$ cat src/rtl/booth_mul_sequencer_if.sv
// rtl/booth_mul_sequencer_if.sv - operand/result handshake bundle for the Booth multiplier
interface booth_mul_sequencer_if #(
    parameter int WIDTH = 32
);
    logic             start;
    logic [WIDTH-1:0] M;
    logic [WIDTH-1:0] Q;
    logic             ready;
    logic             busy;
    logic             done;
    logic [WIDTH-1:0] hi;
    logic [WIDTH-1:0] lo;

    modport master (
        output start, M, Q,
        input  ready, busy, done, hi, lo
    );

    modport slave (
        input  start, M, Q,
        output ready, busy, done, hi, lo
    );
endinterface

$ cat src/rtl/booth_mul_sequencer.sv
// rtl/booth_mul_sequencer.sv - radix-4 Booth multiplier, one bit-pair per clock
module booth_mul_sequencer #(
    parameter int WIDTH = 32
) (
    input  logic                 clock,
    input  logic                 clear_n,
    booth_mul_sequencer_if.slave bus
);
    localparam int PAIRS = WIDTH / 2;
    localparam int CW    = (PAIRS > 1) ? $clog2(PAIRS) : 1;
    localparam int PW    = 2 * WIDTH;

    typedef enum logic [1:0] {
        S_IDLE,
        S_RUN,
        S_DONE
    } state_e;

    state_e           state_q, state_d;
    logic [WIDTH-1:0] mreg_q, mreg_d;
    logic [WIDTH:0]   qreg_q, qreg_d;
    logic [PW-1:0]    acc_q, acc_d;
    logic [CW-1:0]    count_q, count_d;
    logic [WIDTH-1:0] hi_q, hi_d;
    logic [WIDTH-1:0] lo_q, lo_d;

    logic [CW:0]      shamt;
    logic [2:0]       triple;
    logic [PW-1:0]    m_ext;
    logic [PW-1:0]    m_sh;
    logic [PW-1:0]    addend;
    logic             sub;
    logic [PW-1:0]    sum;

    // Recode the current pair; qreg carries the implicit q[-1]=0 in bit 0.
    always_comb begin
        shamt  = {count_q, 1'b0};
        triple = qreg_q[shamt +: 3];
        m_ext  = {{WIDTH{mreg_q[WIDTH-1]}}, mreg_q};
        m_sh   = m_ext << shamt;
        addend = '0;
        sub    = 1'b0;
        case (triple)
            3'b001, 3'b010: addend = m_sh;
            3'b011:         addend = m_sh << 1;
            3'b100: begin
                addend = m_sh << 1;
                sub    = 1'b1;
            end
            3'b101, 3'b110: begin
                addend = m_sh;
                sub    = 1'b1;
            end
            default:        addend = '0;
        endcase
        sum = sub ? (acc_q - addend) : (acc_q + addend);
    end

    always_comb begin
        state_d = state_q;
        mreg_d  = mreg_q;
        qreg_d  = qreg_q;
        acc_d   = acc_q;
        count_d = count_q;
        hi_d    = hi_q;
        lo_d    = lo_q;
        case (state_q)
            S_IDLE: begin
                if (bus.start) begin
                    mreg_d  = bus.M;
                    qreg_d  = {bus.Q, 1'b0};
                    acc_d   = '0;
                    count_d = '0;
                    state_d = S_RUN;
                end
            end
            S_RUN: begin
                acc_d   = sum;
                count_d = count_q + 1'b1;
                if (count_q == CW'(PAIRS - 1)) begin
                    hi_d    = sum[PW-1:WIDTH];
                    lo_d    = sum[WIDTH-1:0];
                    state_d = S_DONE;
                end
            end
            S_DONE:  state_d = S_IDLE;
            default: state_d = S_IDLE;
        endcase
    end

    always_ff @(posedge clock or negedge clear_n) begin
        if (!clear_n) begin
            state_q <= S_IDLE;
            mreg_q  <= '0;
            qreg_q  <= '0;
            acc_q   <= '0;
            count_q <= '0;
            hi_q    <= '0;
            lo_q    <= '0;
        end else begin
            state_q <= state_d;
            mreg_q  <= mreg_d;
            qreg_q  <= qreg_d;
            acc_q   <= acc_d;
            count_q <= count_d;
            hi_q    <= hi_d;
            lo_q    <= lo_d;
        end
    end

    assign bus.ready = (state_q == S_IDLE);
    assign bus.busy  = (state_q == S_RUN) || (state_q == S_DONE);
    assign bus.done  = (state_q == S_DONE);
    assign bus.hi    = hi_q;
    assign bus.lo    = lo_q;
endmodule
$ cat src/flat_wrapper.sv
// flat-port wrapper written by rule: the top's interface ports become plain ports
module booth_mul_sequencer_flat 
#(
    parameter int WIDTH = 32
)
  (clock, clear_n, bus_start, bus_M, bus_Q, bus_ready, bus_busy, bus_done, bus_hi, bus_lo);
  booth_mul_sequencer_if #(.WIDTH(WIDTH)) bus_i ();
  input  logic clock;
  input  logic clear_n;
  input wire logic [$bits(bus_i.start)-1:0] bus_start;
  input wire logic [$bits(bus_i.M)-1:0] bus_M;
  input wire logic [$bits(bus_i.Q)-1:0] bus_Q;
  output wire logic [$bits(bus_i.ready)-1:0] bus_ready;
  output wire logic [$bits(bus_i.busy)-1:0] bus_busy;
  output wire logic [$bits(bus_i.done)-1:0] bus_done;
  output wire logic [$bits(bus_i.hi)-1:0] bus_hi;
  output wire logic [$bits(bus_i.lo)-1:0] bus_lo;
  assign bus_i.start = bus_start;
  assign bus_i.M = bus_M;
  assign bus_i.Q = bus_Q;
  assign bus_ready = bus_i.ready;
  assign bus_busy = bus_i.busy;
  assign bus_done = bus_i.done;
  assign bus_hi = bus_i.hi;
  assign bus_lo = bus_i.lo;
  booth_mul_sequencer #(.WIDTH(WIDTH)) u_core (.clock(clock), .clear_n(clear_n), .bus(bus_i));
endmodule
$ cat config.mk
export PLATFORM = ihp-sg13g2
export DESIGN_NAME = booth_mul_sequencer_flat
export DESIGN_NICKNAME = d
export VERILOG_FILES = /design/src/rtl/booth_mul_sequencer_if.sv /design/src/rtl/booth_mul_sequencer.sv /design/src/flat_wrapper.sv
export SDC_FILE = /design/constraint.sdc
export NUM_CORES = 1
export LEC_CHECK = 0
export BUFFER_PORTS_ARGS = -buffer_cell sg13g2_buf_2
export CAP_MARGIN = 20
export CELL_PAD_IN_SITES_DETAIL_PLACEMENT = 0
export CELL_PAD_IN_SITES_GLOBAL_PLACEMENT = 1
export CORE_UTILIZATION = 40
export DETAILED_ROUTE_END_ITERATION = 10
export GPL_TIMING_DRIVEN = 0
export PLACE_DENSITY_LB_ADDON = 0.1
export SYNTH_ARGS = -nofsm -noshare
export SYNTH_HDL_FRONTEND = slang
export SYNTH_SLANG_ARGS = --single-unit
$ cat constraint.sdc
create_clock -name clock -period 4.9 [get_ports clock]
set_input_delay 0.98 -clock clock [delete_from_list [all_inputs] [get_ports clock]]
set_output_delay 0.98 -clock clock [all_outputs]
set_load 0.03 [all_outputs]
After elaboration in Yosys (flattened, before gate mapping)

Index checks and enable logic that the tools add are counted.

Output and inout bits: 67
Logic and storage cells: 43
Register bits after elaboration: 198

Muxes and demuxes: 10
Equal/unequal tests: 11
Reduce and logical (&&, ||, !) cells: 10
Shift operators: 2
Add/sub/neg operators: 3

Operator list:

| kind                  | count |
|---|---|
| $pmux W64 S2          | 2 |
| $mux W64              | 2 |
| $add A64 B64 Y64      | 1 |
| $shl A64 B5 Y64       | 1 |
| $sub A64 B64 Y64      | 1 |
| $shiftx A33 B6 Y3     | 1 |
| $eq A3 B3 Y1 const B  | 3 |
| $pmux W4 S2           | 1 |
| $reduce_and A2 Y1     | 4 |
| $eq A3 B2 Y1 const B  | 2 |
| $add A4 B1 Y4 const B | 1 |
| $eq A4 B4 Y1 const B  | 1 |
| $mux W2               | 2 |
| $mux W4               | 1 |
| $pmux W2 S2           | 1 |
| $reduce_or A4 Y1      | 1 |
| $eq A3 B1 Y1 const B  | 1 |
| $reduce_or A3 Y1      | 1 |
| $eq A2 B1 Y1 const B  | 1 |
| $eq A2 B2 Y1 const B  | 1 |
| $logic_not A2 Y1      | 1 |
| $ne A2 B1 Y1 const B  | 1 |
| $ne A2 B2 Y1 const B  | 1 |
| $reduce_bool A2 Y1    | 1 |
| other kinds (3)       | 3 |

Logic depth before layout (Yosys ltp)

Gate-level depths: netlist of the first run.

Depth in word-level cells: 7
Depth in mapped cells: 41

Worst setup path after synthesis of the first run

No wires, ideal clock.

Path type: reg-to-reg
Start: register u_core.count_q[2]
End: register u_core.hi_q[30], in the netlist u_core.bus.hi[30]
Stages on the path, launching flop included: 39
Data required time: 4.772 ns
Setup slack: 0.415 ns
Arrival time: 4.356 ns
Period minus slack after synthesis: 4.485 ns
Path through: dfrbpq_1 > buf_16 > buf_16 > mux2_1 > mux4_1 > buf_4 > mux2_1 > buf_8 > buf_8 > a21o_1 > a221oi_1 > o21ai_1 > buf_4 > nor4_2 > buf_4 > and4_1 > buf_4 > buf_2 > (+3 left out) > xor2_1 > buf_2 > xnor2_1 > nor4_1 > and4_1 > nor3_1 > a221oi_1 > buf_2 > a221oi_1 > nor3_2 > a21oi_2 > nor4_1 > nor3_2 > a221oi_1 > nor2_2 > xnor2_1 > xnor2_1 > o21ai_1

Cells in the longest elaborated chain, start to end: 6
Elaborated cells on any way between the ends: 18
Classes of those cells: add/sub (2); eq/ne (7); shift (2); mux (3); reduce/logical (4)

RTL lines:

| item                                                                         | RTL line                   | source |
|---|---|---|
| start: declaration                                                           | booth_mul_sequencer.sv:23  | `logic [CW-1:0] count_q, count_d;` |
| start signal: assignment                                                     | booth_mul_sequencer.sv:105 | `count_q <= count_d;` |
| $shiftx A33 B6 Y3                                                            | booth_mul_sequencer.sv:38  | `triple = qreg_q[shamt +: 3];` |
| $eq A3 B1 Y1 (tied with other cells)                                         | booth_mul_sequencer.sv:43  | `case (triple)` |
| $reduce_or A4 Y1 (no source line) / $reduce_or A2 Y1 (equally long branches) | --                         |  |
| $pmux W64 S2                                                                 | booth_mul_sequencer.sv:43  |  |
| $add A64 B64 Y64 / $sub A64 B64 Y64 (equally long branches)                  | booth_mul_sequencer.sv:56  | `sum = sub ? (acc_q - addend) : (acc_q + addend);` |
| $mux W64                                                                     | booth_mul_sequencer.sv:56  |  |
| end signal: assignment                                                       | booth_mul_sequencer.sv:106 | `hi_q <= hi_d;` |
| end: declaration                                                             | booth_mul_sequencer.sv:24  | `logic [WIDTH-1:0] hi_q, hi_d;` |

Several ways; a longest one is shown, not always the timed one.
A chain may end at the register's enable or synchronous reset.

Worst setup path in the final report of the first run

Start: register u_core.count_q[2]
End: register u_core.acc_q[63]

Cells in the longest elaborated chain, start to end: 7
Elaborated cells on any way between the ends: 17
Classes of those cells: add/sub (2); eq/ne (6); shift (2); mux (4); reduce/logical (3)

RTL lines:

| item                                                                         | RTL line                   | source |
|---|---|---|
| $shiftx A33 B6 Y3                                                            | booth_mul_sequencer.sv:38  |  |
| $eq A3 B1 Y1 (tied with other cells)                                         | booth_mul_sequencer.sv:43  |  |
| $reduce_or A4 Y1 (no source line) / $reduce_or A2 Y1 (equally long branches) | --                         |  |
| $pmux W64 S2                                                                 | booth_mul_sequencer.sv:43  |  |
| $add A64 B64 Y64 / $sub A64 B64 Y64 (equally long branches)                  | booth_mul_sequencer.sv:56  |  |
| $mux W64 *                                                                   | booth_mul_sequencer.sv:56  |  |
| $pmux W64 S2 *                                                               | booth_mul_sequencer.sv:67  | `case (state_q)` |
| end signal: assignment                                                       | booth_mul_sequencer.sv:96  | `acc_q <= '0;` |
| end signal: assignment                                                       | booth_mul_sequencer.sv:104 | `acc_q <= acc_d;` |
| end: declaration                                                             | booth_mul_sequencer.sv:22  | `logic [PW-1:0] acc_q, acc_d;` |

Every way passes the cells marked *; elsewhere a longest branch is shown, timed or not.

==> impl_metrics.toml, run 1 <==
[sta]
tightest_slew_ps = 587
hold_viol = 0
clock.fmax_mhz = 185
rsz0062_at_grt = "yes"
period_share = 1.11
maxSlewViolCount = 0
drv_fanout = 1
worst_slack_ps = -518
finClkSkew_ps = 49.6
fin_setup_tns_ps = -8390
whs_ps = 277
min_period_ps = 5420
max-slew-margin-rel = 0.766
setup_violations = 32

[finish]
drive_gt1_frac = 0.169
areaGrowthSynthToFinish_pct = 24.2
n_antenna_cell = 0
nets = 3624
stdcell_area_mm2 = 0.0476
fin_util = 0.503

[synthesis]
synth-seq-cells = 198
ys_seq_area_frac = 0.253
synth.area.top_cells = "dfrbpq_1 25%, mux2_1 8.8%, o21ai_1 6.5%"
synth.top_cell.area_share = 0.253
ys_warn_count = 1
syn-cell-area_mm2 = 0.0383
syn_nets = 2949
synth.avg_cell_area_um2 = 13.3
synth_cells = 2882
synth_cell_types = 40
yosys.area.top_type = "dfrbpq_1"

[clock_network]
cts_buffers = 49
cts_tree = "built"
insertion_delay_ps = 340
htreeDepth = 5
hold_buffers = 0
clock-sinks = 198
cts-root-buf = "buf_16"
cts_buffer_depth = 3
clkTransAtPathRegs_ps = 20

[setup_path]
crit_path_start_kind = "flop"
cp_top_family = "buffers and inverters"
critical_path_peak_fanout = 8
cpPeakStageDelay_ps = 230
worstRegToRegCells = 45
r2r_end = "u_core.acc_q[63]"
worstPathRequired_ps = 5090
cp.arrival_ps = 5610
critical_path_class = "reg -> reg"
r2r_setup_slack_ps = -520
setup.worst_path.start = "u_core.count_q[2]"
cp_num_buf_inv = 19
cp-end-kind = "flop"
reg2reg_from = "u_core.count_q[2]"
slowest_stage = "mux4_1"

[route]
drt-metal2-wl_um = 56700
metal4RoutedLength_um = 9650
wl_per_cell_um = 35.2
via_count = 23800
routed_wl_um = 125000
drcViolationCount = 0
dr.pass1.iters = 5
wl_metal3_um = 58700
drt_iter0_markers = 1692
via_per_inst = 6.68
antenna_left = 0

[run]
cap_violations = 0

[floorplan]
dieArea_mm2 = 0.119
core_mm2 = 0.0946
fp.dieH_um = 344
std_cell_rows = 81
num_io_pins = 134
taps = 0
start_util = 0.405
die_width_um = 344

[run_status]
violations = "max-fanout violations, negative setup slack"
outcome = "finished with violations"

[placed_design]
dp.final_hpwl_um = 99600
placed_cell_area_mm2 = 0.0410
io_buffers = 133
globalplace.congestion = 0.518

[grt]
grt_usage = 0.136
grt_max_degree = 17
grt_pass1_vias = 23700
overflow = 0
antenna_found_initial = 2
grt_pass1_wl_um = 182000

[worst_hold_path]
hold_start = "u_core.bus.hi[3]"
holdPathStages = 2
whs_endpoint = "u_core.bus.hi[3]"
hp-class = "reg -> reg"
[cells in the final DEF, fill, tap and decap left out, types with 43 or more instances in the layout]
master and instances:
a21o_1 89, a21oi_1 165, a221oi_1 81, a22oi_1 103, and2_1 73, buf_1 599, buf_16 78, buf_2 281
buf_4 60, buf_8 67, dfrbpq_1 195, inv_1 134, mux2_1 185, nand2_1 237, nand2b_1 43, nand3_1 103
nand4_1 43, nor2_1 190, nor3_1 72, o21ai_1 275, xnor2_1 135
[metrics by stage]
step                worst slack, ps  instances
global route                   -782       3561
global placement               -870       3015
detailed placement            -2820       3225
floorplan                       415       2882
finish                         -518       3561
CTS                            -524       3536
[area by class of cell]
class,instances,area [um2]
fill,5767,47000
timing repair buffer,637,6530
clock inverter,6,32.7
sequential,198,9710
clock buffer,49,2220
inverter,132,733
buffer,399,4140
multi-input combinational,2140,24200
[Yosys cell counts (all sizes together)]
| cell | number |
|---|---|
| and4 | 9 |
| a22oi | 103 |
| nor2 | 211 |
| nor4 | 34 |
| and2 | 76 |
| o21ai | 275 |
| nand2b | 44 |
| inv | 132 |
| or4 | 9 |
| mux2 | 187 |
| xor2 | 35 |
| or2 | 35 |
| mux4 | 34 |
| nand3b | 21 |
| nand4 | 43 |
| a221oi | 81 |
| a21oi | 192 |
| or3 | 17 |
| buf | 412 |
| a21o | 92 |
| dfrbpq | 198 |
| xnor2 | 135 |
| nor2b | 35 |
| nor3 | 86 |
| nand2 | 251 |
| nand3 | 103 |
| and3 | 32 |
[registers in the layout, indices dropped and copies added (netlist names)]
signal          cells
u_core.qreg_q      32
u_core.state_q      2
u_core.acc_q       64
u_core.mreg_q      32
u_core.bus.hi      32
u_core.bus.lo      32
u_core.count_q      4
[worst max path at each step]
stage,endpoint,slack [ps],depth (start not counted)
finish,u_core.acc_q[63],-520,45
global placement,u_core.acc_q[63],-870,35
global route,u_core.bus.hi[30],-780,46
floorplan,u_core.bus.hi[30],420,38
detailed placement,u_core.acc_q[63],-2820,45
CTS,u_core.bus.hi[31],-520,47
[worst register-to-register path: cells and delay by family, from the launching register on]
kind / cells / stage delay [ps]
compound gates: 14 / 1640
xor+xnor: 1 / 120
simple gates: 8 / 1040
flops: 1 / 210
buf+inv: 19 / 1730
mux: 3 / 560
[cells by family (layout without fill, tap and decap cells)]
| logic type | count (synthesis) | count (layout) | synth area share |
|---|---|---|---|
| compound gates | 743 | 743 | 0.202 |
| mux | 221 | 221 | 0.122 |
| xor+xnor | 170 | 170 | 0.0644 |
| flops | 198 | 198 | 0.253 |
| simple gates | 1006 | 1006 | 0.234 |
| buf+inv | 544 | 1223 | 0.124 |
[metal layers]
metal   vias up  GRT usage  share of wire
Metal5        -          0         0.0030
Metal2    11200      0.301           0.45
Metal1    11500          -              -
Metal3      964      0.233           0.47
Metal4       42     0.0177          0.077
[repair_timing]
| item | in CTS | in global routing |
|---|---|---|
| pin swaps | 102 | 112 |
| gates cloned | 0 | 0 |
| setup endpoints to repair | 119 | 71 |
| setup buffers | 266 | 112 |
| gates resized for setup | 254 | 111 |
Power of run 1 is left out: the tool's default activity adds up to more than one toggle a clock period on the data nets, which glitch-free logic cannot reach.
==> run 2: changes to the inputs <==
--- a/config.mk
+++ b/config.mk
@@ -5,11 +5,12 @@
 export SDC_FILE = /design/constraint.sdc
 export NUM_CORES = 1
 export LEC_CHECK = 0
+export ABC_AREA = 1
 export BUFFER_PORTS_ARGS = -buffer_cell sg13g2_buf_2
-export CAP_MARGIN = 20
 export CELL_PAD_IN_SITES_DETAIL_PLACEMENT = 0
 export CELL_PAD_IN_SITES_GLOBAL_PLACEMENT = 1
 export CORE_UTILIZATION = 40
+export CTS_CLUSTER_DIAMETER = 150
 export DETAILED_ROUTE_END_ITERATION = 10
 export GPL_TIMING_DRIVEN = 0
 export PLACE_DENSITY_LB_ADDON = 0.1
==> impl_metrics.toml, run 2 <==
[run_status]
outcome = "finished with violations"
violations = "max-fanout violations, negative setup slack"

[route]
via_count = 15300
via_per_inst = 5.88
antenna_left = 0
metal4RoutedLength_um = 2630
wl_metal3_um = 30100
drcViolationCount = 0
drt_iter0_markers = 814
dr.pass1.iters = 5
wl_per_cell_um = 26.8
drt-metal2-wl_um = 37100
routed_wl_um = 69900

[setup_path]
cp-end-kind = "flop"
worstRegToRegCells = 49
r2r_end = "u_core.bus.hi[30]"
worstPathRequired_ps = 5170
r2r_setup_slack_ps = -500
cpPeakStageDelay_ps = 220
cp.arrival_ps = 5670
crit_path_start_kind = "flop"
cpMostUsedCell = "buf_16"
slowest_stage = "nand4_1"
reg2reg_from = "u_core.count_q[0]"
critical_path_peak_fanout = 8
critical_path_class = "reg -> reg"

[sta]
whs_ps = 284
drv_fanout = 1
min_period_ps = 5400
worst_slack_ps = -500
rsz0062_at_grt = "yes"
hold_viol = 0
tightest_slew_ps = 435
setup_violations = 27
maxSlewViolCount = 0
clock.fmax_mhz = 185
max-slew-margin-rel = 0.826
period_share = 1.10
finClkSkew_ps = 7.19
fin_setup_tns_ps = -7230

[grt]
grt_pass1_vias = 15400
overflow = 0
grt_usage = 0.106
grt_max_degree = 17
antenna_found_initial = 2
grt_pass1_wl_um = 105000

[floorplan]
taps = 0
std_cell_rows = 67
die_width_um = 292
fp.dieH_um = 292
num_io_pins = 134
core_mm2 = 0.0650
dieArea_mm2 = 0.0855
start_util = 0.408

[synthesis]
syn-cell-area_mm2 = 0.0265
ys.flop_type = "dfrbpq_1"
synth_common_cells = "493 x nand2_1, 257 x o21ai_1, 198 x dfrbpq_1, 192 x inv_1, 160 x nor2_1"
syn_nets = 2166
yosysMostFrequentCell = "nand2_1"
yosys.area.top_type = "dfrbpq_1"
synth-seq-cells = 198
synth.avg_cell_area_um2 = 12.6
synth.top_cell.area_share = 0.366
ys_seq_area_frac = 0.366
synth.area.top_cells = "dfrbpq_1 37%, nand2_1 13%, o21ai_1 8.8%"
synth_cell_types = 35
ys_warn_count = 1
synth_cells = 2099

[finish]
final_cell_mix = "391 x buf_1, 380 x nand2_1, 257 x o21ai_1"
largest_register_ffs = 64
n_antenna_cell = 0
regMostFlops = "u_core.acc_q"
areaGrowthSynthToFinish_pct = 23.3
nets = 2671
drive_gt1_frac = 0.174
layout_commonest_cell = "buf_1"

[placed_design]
globalplace.congestion = 0.492
io_buffers = 133
dp.final_hpwl_um = 54600

[worst_hold_path]
whs_endpoint = "u_core.bus.hi[17]"
holdPathStages = 2
hp-class = "reg -> reg"
hold_start = "u_core.bus.hi[17]"

[clock_network]
htreeDepth = 5
clkTransAtPathRegs_ps = 30
cts-root-buf = "buf_8"
cts_tree = "built"
insertion_delay_ps = 390
cts_buffer_depth = 3
cts_buffers = 49
clock-sinks = 198

[run]
cap_violations = 0
-- run 2: changes by cell type after synthesis, sizes merged, moves of 36 or more --
| cell | previous run | this run |
|---|---|---|
| a21oi | 192 | 155 |
| a21o | 92 | 14 |
| nor2 | 211 | 166 |
| xnor2 | 135 | 67 |
| and2 | 76 | 25 |
| nand4 | 43 | 7 |
| nand2 | 251 | 518 |
| mux2 | 187 | 66 |
| a221oi | 81 | 1 |
| nor3 | 86 | 23 |
| inv | 132 | 198 |
| a22oi | 103 | 48 |
| buf | 412 | 115 |
-- run 2: timing repair --
| action | CTS | global route |
|---|---|---|
| setup buffers | 143 | 73 |
| gates resized for setup | 108 | 125 |
| pin swaps | 44 | 76 |
| setup endpoints to repair | 76 | 58 |
| hold buffers | 0 | 0 |
-- run 2: worst max-delay path by stage --
stage                                 start                end  slack (ps)  cells past startpoint
after floorplan           u_core.count_q[1]   u_core.acc_q[63]         140                     51
after global placement    u_core.count_q[1]   u_core.acc_q[62]        -900                     57
after detailed placement  u_core.count_q[0]   u_core.acc_q[62]       -1770                     60
after CTS                 u_core.count_q[1]   u_core.acc_q[62]        -540                     52
after global routing      u_core.count_q[0]  u_core.bus.hi[30]        -920                     54
final                     u_core.count_q[0]  u_core.bus.hi[30]        -500                     49
-- run 2: metal layers --
metal,track usage,vias up,share of wire
Metal3,0.171,317,0.43
Metal5,0,-,0.00062
Metal4,0.00320,5,0.038
Metal1,-,7974,-
Metal2,0.260,7034,0.53
-- run 2: kinds of logic after synthesis --
family / count (synthesis) / share of synthesized area
simple gates: 959 / 0.291
buf+inv: 313 / 0.0818
compound gates: 475 / 0.168
xor+xnor: 88 / 0.0482
flops: 198 / 0.366
mux: 66 / 0.0452
-- run 2: metrics by stage --
stage                     cells  cell area, um2  utilization  setup WS, ps
after floorplan            2099           26500            -           141
after global routing       2608           32700        0.503          -921
final                      2608           32700        0.503          -500
after CTS                  2560           31800        0.489          -538
after global placement     2232           27700        0.426          -896
after detailed placement   2364           28700        0.441         -1770
-- run 2: cell type report --
class / instances / area [um2]
Multi-Input combinational cell: 1588 / 15300
Clock buffer: 49 / 1500
Clock inverter: 6 / 32.7
Buffer: 112 / 1060
Sequential cell: 198 / 9700
Timing Repair Buffer: 457 / 3940
Inverter: 198 / 1130
Fill cell: 4028 / 32300
-- run 2: worst max-delay path, delay by kind of cell (launching register included) --
family	cells	cell delay, ps
and+or+nand+nor	29	3200
buffers and inverters	13	1090
AOI/OAI and AO/OA	4	440
muxes	2	240
DFF	1	200
xor gates and xnor gates	1	110
Power of run 2 is left out for the same reason.
==> run 3: changes to the inputs <==
--- a/config.mk
+++ b/config.mk
@@ -6,12 +6,12 @@
 export NUM_CORES = 1
 export LEC_CHECK = 0
 export ABC_AREA = 1
-export BUFFER_PORTS_ARGS = -buffer_cell sg13g2_buf_2
 export CELL_PAD_IN_SITES_DETAIL_PLACEMENT = 0
 export CELL_PAD_IN_SITES_GLOBAL_PLACEMENT = 1
 export CORE_UTILIZATION = 40
 export CTS_CLUSTER_DIAMETER = 150
 export DETAILED_ROUTE_END_ITERATION = 10
+export DONT_BUFFER_PORTS = 1
 export GPL_TIMING_DRIVEN = 0
 export PLACE_DENSITY_LB_ADDON = 0.1
 export SYNTH_ARGS = -nofsm -noshare
==> impl_metrics.toml, run 3 (same netlist as run 2, synthesis figures left out) <==
[grt]
grt_usage = 0.103
overflow = 0
grt_max_degree = 199
grt_pass1_wl_um = 102000
grt_pass1_vias = 14800
antenna_found_initial = 0

[route]
via_per_inst = 6.01
via_count = 14700
wl_per_cell_um = 27.6
routed_wl_um = 67500
antenna_left = 0
dr.pass1.iters = 5
drcViolationCount = 0
drt_iter0_markers = 862

[worst_hold_path]
hp-class = "reg -> reg"

[placed_design]
dp_cells = 2194
io_buffers = 0
globalplace.congestion = 0.492
dp.final_hpwl_um = 51600

[setup_path]
slowest_stage = "nand4_1"
crit_path_start_kind = "flop"
cp.arrival_ps = 5740
cpPeakStageDelay_ps = 200
critical_path_class = "reg -> reg"
cpMostUsedCell = "nand2_2"
critical_path_peak_fanout = 7
worstPathRequired_ps = 5170
cp-end-kind = "flop"

[sta]
clock.fmax_mhz = 183
setup_violations = 39
maxSlewViolCount = 0
min_period_ps = 5460
finClkSkew_ps = 11.1
worst_slack_ps = -564
drv_fanout = 2
fin_setup_tns_ps = -10950
hold_viol = 0
max-slew-margin-rel = 0.820
period_share = 1.12
rsz0062_at_grt = "yes"
whs_ps = 304
tightest_slew_ps = 451

[clock_network]
clkTransAtPathRegs_ps = 30
insertion_delay_ps = 390
clock-sinks = 198
cts_buffers = 49
cts_buffer_depth = 3
hold_buffers = 0
cts-root-buf = "buf_8"
cts_tree = "built"
htreeDepth = 5

[finish]
final_cell_mix = "401 x nand2_1, 354 x buf_1, 257 x o21ai_1"
finalNonFillerCells = 2448
regMostFlops = "u_core.acc_q"
layout_commonest_cell = "nand2_1"
areaGrowthSynthToFinish_pct = 17.2
largest_register_ffs = 64
fin_util = 0.478
nets = 2511
drive_gt1_frac = 0.118
n_antenna_cell = 0

[run_status]
outcome = "finished with violations"
violations = "max-fanout violations, negative setup slack"

[run]
cap_violations = 0

[floorplan]
num_io_pins = 134
core_mm2 = 0.0650
taps = 0
dieArea_mm2 = 0.0855
std_cell_rows = 67
die_width_um = 292
fp.dieH_um = 292
start_util = 0.408
-- run 3: cell count changes in the layout (fill, tap and decap cells not counted), sizes merged --
cell  delta
buf    -160
-- run 3: timing repair --
item | in CTS | in global routing
setup endpoints to repair | 74 | 61
pin swaps | 57 | 42
setup buffers | 178 | 32
resized for setup | 151 | 39
-- run 3: worst max-delay path: cells and delay by family (launching register included) --
family,cells,cell delay (ps)
AOI/OAI and AO/OA,2,270
buffers and inverters,10,880
and+or+nand+nor,36,3780
DFF,1,190
xor gates and xnor gates,1,110
muxes,1,100
-- run 3: per-layer routing --
metal | share of wire | GRT usage | up-vias | wire length [um]
Metal1 | - | - | 7663 | -
Metal4 | 0.040 | 0.00410 | 0 | 2670
Metal3 | 0.43 | 0.164 | 333 | 29200
Metal2 | 0.53 | 0.253 | 6716 | 35600
Metal5 | 0 | 0 | - | 0
-- run 3: cell type report --
cell class | count | area, um2
plain buffers | 114 | 1090
clock buffers | 49 | 1500
clock inverters | 6 | 32.7
fillers | 4083 | 34000
inverters | 198 | 1130
multi-input cells | 1588 | 15200
flip-flops and latches | 198 | 9700
repair buffers | 295 | 2450
-- run 3: stage by stage --
step           setup slack, ps  cell area, um2
2_1_floorplan              141           26500
3_3_place_gp              -901           26500
3_5_place_dp             -1790           27200
4_1_cts                   -583           30700
5_1_grt                  -1010           31100
6_report                  -564           31100
-- run 3: worst paths after layout --
check | from | endpoint | slack [ps] | cells after the start
setup / recovery | u_core.count_q[0] | u_core.bus.hi[30] | -560 | 50
hold / removal | u_core.acc_q[61] | u_core.acc_q[61] | 300 | 2
setup reg to reg | u_core.count_q[0] | u_core.bus.hi[30] | -560 | 50
hold reg to reg | u_core.acc_q[61] | u_core.acc_q[61] | 300 | 2
max in group asynchronous | clear_n | u_core.mreg_q[27] | 4010 | 0
min in group asynchronous | clear_n | u_core.bus.lo[16] | 720 | 0
Power of run 3 is left out for the same reason.
